## src/rtl/dmem_byte_initiator.sv

```systemverilog
// Byte-serial load/store initiator between the MEM stage and a byte-wide
// data memory: one request becomes 1, 2 or 4 byte beats, then one response.
module dmem_byte_initiator #(
    parameter int ADDR_WIDTH = 32,
    parameter int DATA_WIDTH = 32
) (
    input  logic                  clk_i,
    input  logic                  rst_ni,
    input  logic                  req_valid_i,
    output logic                  req_ready_o,
    input  logic                  req_write_i,
    input  logic [ADDR_WIDTH-1:0] req_addr_i,
    input  logic [DATA_WIDTH-1:0] req_wdata_i,
    input  logic [2:0]            req_ctrl_i,
    output logic                  rsp_valid_o,
    input  logic                  rsp_ready_i,
    output logic [DATA_WIDTH-1:0] rsp_rdata_o,
    output logic                  rsp_err_o,
    output logic                  mem_read_o,
    output logic                  mem_write_o,
    output logic [ADDR_WIDTH-1:0] mem_addr_o,
    output logic [7:0]            mem_wdata_o,
    input  logic [7:0]            mem_rdata_i
);

    typedef enum logic [1:0] {
        IDLE,
        ACCESS,
        RESP
    } state_t;

    state_t                  state;
    logic                    write_q;
    logic                    zext_q;
    logic                    err_q;
    logic [1:0]              size_q;
    logic [1:0]              beat_q;
    logic [ADDR_WIDTH-1:0]   addr_q;
    logic [DATA_WIDTH-1:0]   wdata_q;
    logic [DATA_WIDTH-1:0]   asm_q;
    logic                    last_beat;
    logic                    access;
    logic                    resp;
    logic [4:0]              lane;

    // Final beat index is 0, 1 or 3 for byte, half and word.
    assign last_beat = (beat_q == {size_q[1], |size_q});
    assign access    = (state == ACCESS);
    assign resp      = (state == RESP);
    assign lane      = {beat_q, 3'b000};

    always_ff @(posedge clk_i or negedge rst_ni) begin
        if (!rst_ni) begin
            state   <= IDLE;
            write_q <= 1'b0;
            zext_q  <= 1'b0;
            err_q   <= 1'b0;
            size_q  <= 2'b00;
            beat_q  <= 2'b00;
            addr_q  <= '0;
            wdata_q <= '0;
            asm_q   <= '0;
        end else begin
            case (state)
                IDLE: begin
                    if (req_valid_i) begin
                        write_q <= req_write_i;
                        zext_q  <= req_ctrl_i[2];
                        size_q  <= req_ctrl_i[1:0];
                        addr_q  <= req_addr_i;
                        wdata_q <= req_wdata_i;
                        beat_q  <= 2'b00;
                        asm_q   <= '0;
                        err_q   <= &req_ctrl_i[1:0];
                        state   <= (&req_ctrl_i[1:0]) ? RESP : ACCESS;
                    end
                end
                ACCESS: begin
                    if (!write_q) begin
                        asm_q[lane +: 8] <= mem_rdata_i;
                    end
                    beat_q <= beat_q + 2'd1;
                    if (last_beat) begin
                        state <= RESP;
                    end
                end
                RESP: begin
                    if (rsp_ready_i) begin
                        state <= IDLE;
                    end
                end
                default: state <= IDLE;
            endcase
        end
    end

    assign req_ready_o = (state == IDLE);
    assign rsp_valid_o = resp;
    assign rsp_err_o   = resp & err_q;
    assign mem_read_o  = access & ~write_q;
    assign mem_write_o = access & write_q;
    assign mem_addr_o  = access ? addr_q + ADDR_WIDTH'(beat_q) : '0;
    assign mem_wdata_o = mem_write_o ? wdata_q[lane +: 8] : 8'h00;

    always_comb begin
        rsp_rdata_o = '0;
        if (resp && !write_q && !err_q) begin
            case (size_q)
                2'b00: rsp_rdata_o = zext_q ? {24'b0, asm_q[7:0]}
                                            : {{24{asm_q[7]}}, asm_q[7:0]};
                2'b01: rsp_rdata_o = zext_q ? {16'b0, asm_q[15:0]}
                                            : {{16{asm_q[15]}}, asm_q[15:0]};
                default: rsp_rdata_o = asm_q;
            endcase
        end
    end

endmodule

```

## config.mk

```make
export PLATFORM = asap7
export DESIGN_NAME = dmem_byte_initiator
export DESIGN_NICKNAME = d
export VERILOG_FILES = /design/src/rtl/dmem_byte_initiator.sv
export SDC_FILE = /design/constraint.sdc
export NUM_CORES = 1
export LEC_CHECK = 0
export ABC_AREA = 1
export BUFFER_PORTS_ARGS = -buffer_cell BUFx2_ASAP7_75t_R
export CORE_ASPECT_RATIO = 1.25
export CORE_MARGIN = 1
export CORE_UTILIZATION = 51
export CORNER = BC
export CTS_CLUSTER_DIAMETER = 50
export DETAILED_ROUTE_END_ITERATION = 10
export PLACE_DENSITY_LB_ADDON = 0.08
export REMOVE_ABC_BUFFERS = 1
export SYNTH_ARGS = -nofsm -noshare
export SYNTH_HDL_FRONTEND = slang
export SYNTH_SLANG_ARGS = --single-unit
```

## constraint.sdc

```tcl
# times in ps, capacitances in fF
create_clock -name clk_i -period 220 [get_ports clk_i]
set_input_delay 11 -clock clk_i [delete_from_list [all_inputs] [get_ports clk_i]]
set_output_delay 11 -clock clk_i [all_outputs]
set_load 1 [all_outputs]
```

==> run metrics, run 1 <==
outcome finished with violations; failing checks negative setup slack; RSZ-0062 raised after global routing true; post-route ant nets 0; fillers 849; r2r worst-path depth 6; Initial Utilization 52.4%; Worst Max-Slew Pin Slew 113 ps; DRC 0; Hold Crit Class primary input to asynchronous set/reset pin; worst skew pair latency 50 ps; gr ovfl total 0; Wirelength per Cell 1.84 um; Multi-input gate area 49.8 um^2; most frequent cells in the layout BUFx2 (314), BUFx3 (140), NOR2x1 (131); Via-to-Cell Ratio 6.21; Data arrival, critical path 275 ps; post-synth cell types 33; Clock transition at path regs 24 ps; DP HPWL 1660 um; Finish-stage setup viols 65; Mapped Cells 693; element type at the critical path end output pin; Final min period 286 ps; Max Cap Viol 0; max-slew violation count 0; Max H-tree Level 3; worst-case clock buffer depth 2; DR pass1 iterations 4; Total GRT Usage 12.5%; flops & latches, synth 105; sequential cell area 39.8 um^2; cell taking the most area after synthesis DFFASRHQNx1; Root Buffer BUFx4; routed wl M3 1370 um; IO buf count 156; Hold Vio Cnt, Final 0; top-area cell type share of the netlist area 42.3%; M2 WL 809 um; I/O pin cnt 157; num rows 55; M4 Wirelength 242 um; Num CTS Buffers 9; Setup CP Type flip-flop to output pin; commonest non-fill, non-tap cell in the layout BUFx2; P_leak 76.7 nW; RR Endpoint wdata_q[8]; via count 8,488; placed cell count 1,075; mapped cell area 94.2 um^2; routability cong. 0.588; Finished Layout Cells 1,367; fraction of layout cells with a size suffix above 1 47.9%; vias in the first global route 8,226; top cells by area, synth DFFASRHQNx1 (42%), NOR2x1 (13%), AO21x1 (7.4%), NAND2x1 (5.3%), OAI22x1 (4.2%); worst r2r src state[0]; Slew headroom 64.7%; largest net degree at the start of global routing 53; worst clock skew 3.63 ps; CP required 209 ps; Tcrit/Tclk final 130%; # clock sinks 105; DRT iter0 DRCs 155; ANT cells 0; setup tns final -1777 ps; placeable core area 180 um^2; Seq/Total Area, Yosys 42.3%; Max VDD drop 0.00746 V; flop2flop setup slack 10 ps; Worst Slack Setup Final -65.7 ps; achievable frequency 3500 MHz; syn avg cell area 0.136 um^2; die area 243 um^2; CP max FO 3; Die X 14.2 um; Top Metal Used M5; die height 17.2 um; Synth Warn # 1; first-pass GRT wire length 3940 um; crit path launch type flip-flop; Area Growth Syn to Fin 50.6%; nets 1,333; TritonCTS clock tree built; final WL 2520 um; PD cells 32,100 mW/mm^2
==> flip-flops by register name (all words and copies together) (netlist names) <==
name and count:
addr_q 32, err_q 1, beat_q 2, size_q 2
zext_q 1, write_q 1, wdata_q 32, asm_q 32
state 2
==> cell families (layout without fill, tap and decap cells) <==
| logic type | after synthesis | after routing | synth area share (%) |
|---|---|---|---|
| AO/OA/AOI/OAI | 194 | 194 | 22.4 |
| XOR/XNOR | 2 | 2 | 0.341 |
| adder cells (fa/ha/maj) | 1 | 1 | 0.217 |
| buffers and inverters | 110 | 568 | 7.00 |
| flip-flops | 105 | 105 | 42.3 |
| other | 1 | 105 | 0.0464 |
| AND/OR/NAND/NOR | 280 | 282 | 27.7 |
==> synthesized netlist by cell type (all sizes together) <==
library cell  count
AOI221            1
TIEHI             1
OAI22            27
BUF              39
AO22              8
AO21             80
OA21             22
DFFASRHQN       105
AO32              1
NAND3            10
AND4              3
INV              71
NAND2            58
FA                1
OR3               1
OR4               5
AOI21            30
OAI21            24
NOR3              2
AO31              1
XOR2              2
OR2              16
AND2             14
NOR2            147
AND3             24
==> critical path, stage by stage, from the launching register on <==
cell and delay, ps:
DFFASRHQNx1 48, NOR2x1 20, FAx1 21, BUFx3 22, NOR2x2 14, NAND2x2 15, NOR2x1 12, NAND2x1 13
NOR2x1 16, AND2x2 20, NOR2x2 7, BUFx3 14
==> routing by layer <==
layer	vias to the layer above	track usage, %
M2	4603	26.3
M3	528	27.8
M5	0	3.91
M4	89	2.79
M7	-	0
M6	0	0
M1	3268	-
==> repair_timing <==
| item | in CTS | in global routing |
|---|---|---|
| hold buffers | 224 | 0 |
| gates cloned | 4 | 5 |
| gates resized for setup | 82 | 64 |
| pin swaps | 32 | 34 |
| setup endpoints to repair | 72 | 67 |
| setup buffers | 29 | 14 |
| endpoints found under the hold margin | 131 | 0 |
==> power by group <==
| part | switching (mW) | internal [mW] | total (mW) |
|---|---|---|---|
| Clock | 0.258 | 0.161 | 0.419 |
| Sequential | 0.312 | 1.08 | 1.40 |
| Combinational | 1.37 | 1.37 | 2.74 |
| Total | 1.94 | 2.61 | 4.55 |
==> worst max-delay path by stage <==
stage,from,slack (ps),end
finish,beat_q[0],-66,mem_addr_o[29]
global placement,addr_q[0],-9,mem_addr_o[16]
global route,beat_q[0],-80,mem_addr_o[29]
floorplan,state[1],-362,asm_q[2]
detailed placement,addr_q[0],-13,mem_addr_o[16]
CTS,addr_q[0],-67,mem_addr_o[29]
==> final cells by class <==
cell class / instances / share of cell area [%]
Inverter: 71 / 2.48
Clock inverter: 4 / 0.442
Timing Repair inverter: 4 / 0.288
Tap cell: 110 / 2.26
Clock buffer: 12 / 0.946
Tie cell: 105 / 3.24
Multi-Input combinational cell: 479 / 35.1
Timing Repair Buffer: 477 / 27.2
Sequential cell: 105 / 28.1
==> stage by stage <==
stage | power, mW | hold WS, ps | utilization [%] | cell area (um^2) | worst slack [ps]
after floorplan | 3.00 | -5.90 | - | 95.4 | -362
after global placement | 3.39 | 25.7 | 63.9 | 115 | -9.49
after detailed placement | 3.41 | 25.9 | 63.9 | 115 | -13.4
after CTS | 4.39 | 2.41 | 77.0 | 138 | -67.2
after global routing | 4.69 | 3.03 | 78.9 | 142 | -79.8
final | 4.55 | 3.32 | 78.9 | 142 | -65.7
Power figures use the tool's default switching activity.
==> run 2, diff against run 1 <==
Settings changed: SKIP_LAST_GASP set to 1.
==> run 2 against run 1 <==
The flow still finishes with violations (negative setup slack). Count of clock-buffer cells in the layout did not move. Combinational power barely moved. Hold slack got worse by 0.52 ps. Flip-flop and latch count did not move. Global-route usage fell by 0.058 points. Clock skew rose by 1.4 ps. Sequential power barely moved. Critical path type unchanged. Highest routed layer unchanged.
==> run metrics, run 2 (same netlist as run 1, synthesis figures left out) <==
biggest regs addr_q (32), asm_q (32), wdata_q (32); M2 usage 26.3% (about the same); Total GRT Usage 12.5% (-0.058 points); Max VDD drop 0.00750 V (+0.60%); vias in the first global route 8,213 (-0.16%); fraction of layout cells with a size suffix above 1 47.7% (-0.17 points); num rows 55 (unchanged); largest net degree at the start of global routing 53 (unchanged); RSZ-0062 raised after global routing true; final instance area 141 um^2 (-0.86%); crit path launch type flip-flop; commonest non-fill, non-tap cell in the layout BUFx2; GR Util M3 27.6% (-0.26 points); placeable core area 180 um^2 (unchanged); P_leak 74.3 nW (-3.1%); Die X 14.2 um (unchanged); TritonCTS clock tree built; worst clock skew 5.02 ps (+1.39 ps); most frequent cells in the layout BUFx2 (337), NOR2x1 (130), BUFx3 (118); achievable frequency 3470 MHz (-0.89%); Max Cap Viol 0 (unchanged); DRC 0 (unchanged); CP max FO 3 (unchanged); Initial Utilization 52.4% (unchanged); Wirelength per Cell 1.81 um (-1.4%); Setup CP Type flip-flop to output pin; Hold Vio Cnt, Final 0 (unchanged); M4 usage in global routing 2.79% (unchanged); DP Worst Slack -13.4 ps (unchanged); Area Growth Syn to Fin 49.3%; outcome finished with violations; DRT iter0 DRCs 138 (-11%); max-slew violation count 0 (unchanged); CP Cell Sequence NOR2x1 -> FAx1 -> BUFx3 -> NOR2x2 -> NAND2x2 -> NOR2x1 -> NAND2x1 -> NOR2x1 -> AND2x2 -> NOR2x2 -> BUFx3; Final min period 288 ps (+2.56 ps); via count 8,444 (-0.52%); gr ovfl total 0 (unchanged); nets 1,327 (-0.45%); most numerous cell on the critical path NOR2x1; worst-case clock buffer depth 2 (unchanged); Num CTS Buffers 9 (unchanged); die height 17.2 um (unchanged); Tcrit/Tclk final 131% (+1.2 points); I/O pin cnt 157 (unchanged); Worst Max-Slew Pin Slew 111 ps (-1.81 ps); CP required 209 ps (about the same); slowest stage cell, crit path DFFASRHQNx1; Via-to-Cell Ratio 6.20 (about the same); PD cells 32,100 mW/mm^2 (+0.13%); Data arrival, critical path 277 ps (+3 ps); element type at the critical path end output pin; Finish-stage setup viols 51 (-22%); failing checks negative setup slack; CP peak stage delay 49 ps (about the same); final WL 2470 um (-1.8%); DR pass1 iterations 4 (unchanged); grt peak-use layer M3; Hold Crit Class primary input to asynchronous set/reset pin; Clock transition at path regs 25 ps (about the same); power after layout 4.52 mW (-0.73%); fillers 852 (+0.35%); post-route ant nets 0 (unchanged); Worst Slack Setup Final -68.2 ps (-2.56 ps); Slew headroom 65.2% (+0.57 points); worst skew pair latency 51 ps (about the same); # clock sinks 105 (unchanged); first-pass GRT wire length 3920 um (-0.43%); IO buf count 156 (unchanged); routability cong. 0.588 (unchanged); Max H-tree Level 3 (unchanged); placement-stage cell area 115 um^2 (unchanged); die area 243 um^2 (unchanged); Root Buffer BUFx4; ANT cells 0 (unchanged); DP HPWL 1660 um (unchanged)
-- run 2: cell count changes in the layout (fill, tap and decap cells not counted) --
cell,change
AND2x2,+2
AND2x4,-2
AND3x1,+1
AND3x2,-1
BUFx2,+23
BUFx3,-22
BUFx6f,-5
INVx3,+1
INVx6,-2
INVx8,-1
NAND3x1,-1
NAND3x2,+1
NOR2x1,-1
NOR2x2,+1
-- run 2: through the flow --
| stage | cells | TNS (ps) | hold WS [ps] | util [%] |
|---|---|---|---|---|
| after global placement | 1075 | -39.4 | 25.7 | 63.9 |
| after global routing | 1361 | -2248 | 3.03 | 78.3 |
| final | 1361 | -1722 | 2.80 | 78.3 |
| after floorplan | 758 | -30912 | -5.90 | - |
| after detailed placement | 1075 | -89.6 | 25.9 | 63.9 |
| after CTS | 1348 | -1585 | 2.41 | 76.9 |
-- run 2: area by class of cell --
class | count | area (um^2) | area share [%]
clock buffer | 12 | 1.34 | 0.954
tie | 105 | 4.59 | 3.27
timing repair buffer | 473 | 37.5 | 26.7
tap | 110 | 3.21 | 2.28
inverter | 71 | 3.47 | 2.47
clock inverter | 4 | 0.627 | 0.446
timing repair inverter | 2 | 0.146 | 0.104
sequential | 105 | 39.8 | 28.3
multi-input combinational | 479 | 49.8 | 35.5
-- run 2: final timing paths --
kind / startpoint / end / slack, ps / depth (start not counted)
max in group asynchronous: rst_ni / state[0] / 169 / 4
setup reg to reg: state[1] / wdata_q[8] / 4 / 6
hold reg to reg: asm_q[16] / asm_q[16] / 39 / 1
setup / recovery: beat_q[0] / mem_addr_o[29] / -68 / 11
min in group clk_i: req_wdata_i[0] / wdata_q[0] / 5 / 5
hold / removal: rst_ni / beat_q[0] / 3 / 4
-- run 2: per-layer routing --
| metal | up-vias | wire length, um |
|---|---|---|
| M1 | 3255 | - |
| M7 | - | 0 |
| M3 | 534 | 1320 |
| M6 | 0 | 0 |
| M5 | 0 | 100 |
| M4 | 100 | 264 |
| M2 | 4555 | 783 |
-- run 2: report_power, final --
group,internal [mW],switching (mW),leakage [nW]
clock,0.161,0.257,1.36
sequential,1.08,0.311,11.6
combinational,1.35,1.36,61.3
-- run 2: critical path: cells and delay by family (launching register included) --
family / cells / cell delay [ps]
AND/OR/NAND/NOR: 8 / 118
buffers and inverters: 2 / 36
adder cells (fa/ha/maj): 1 / 21
flip-flops: 1 / 49
-- run 2: repair_timing --
item	CTS	global route
resized for setup	71	37
setup buffers	29	11
setup endpoints to repair	72	67
hold buffers	224	0
endpoints found under the hold margin	131	0
cloned	4	2
pin swaps	30	31
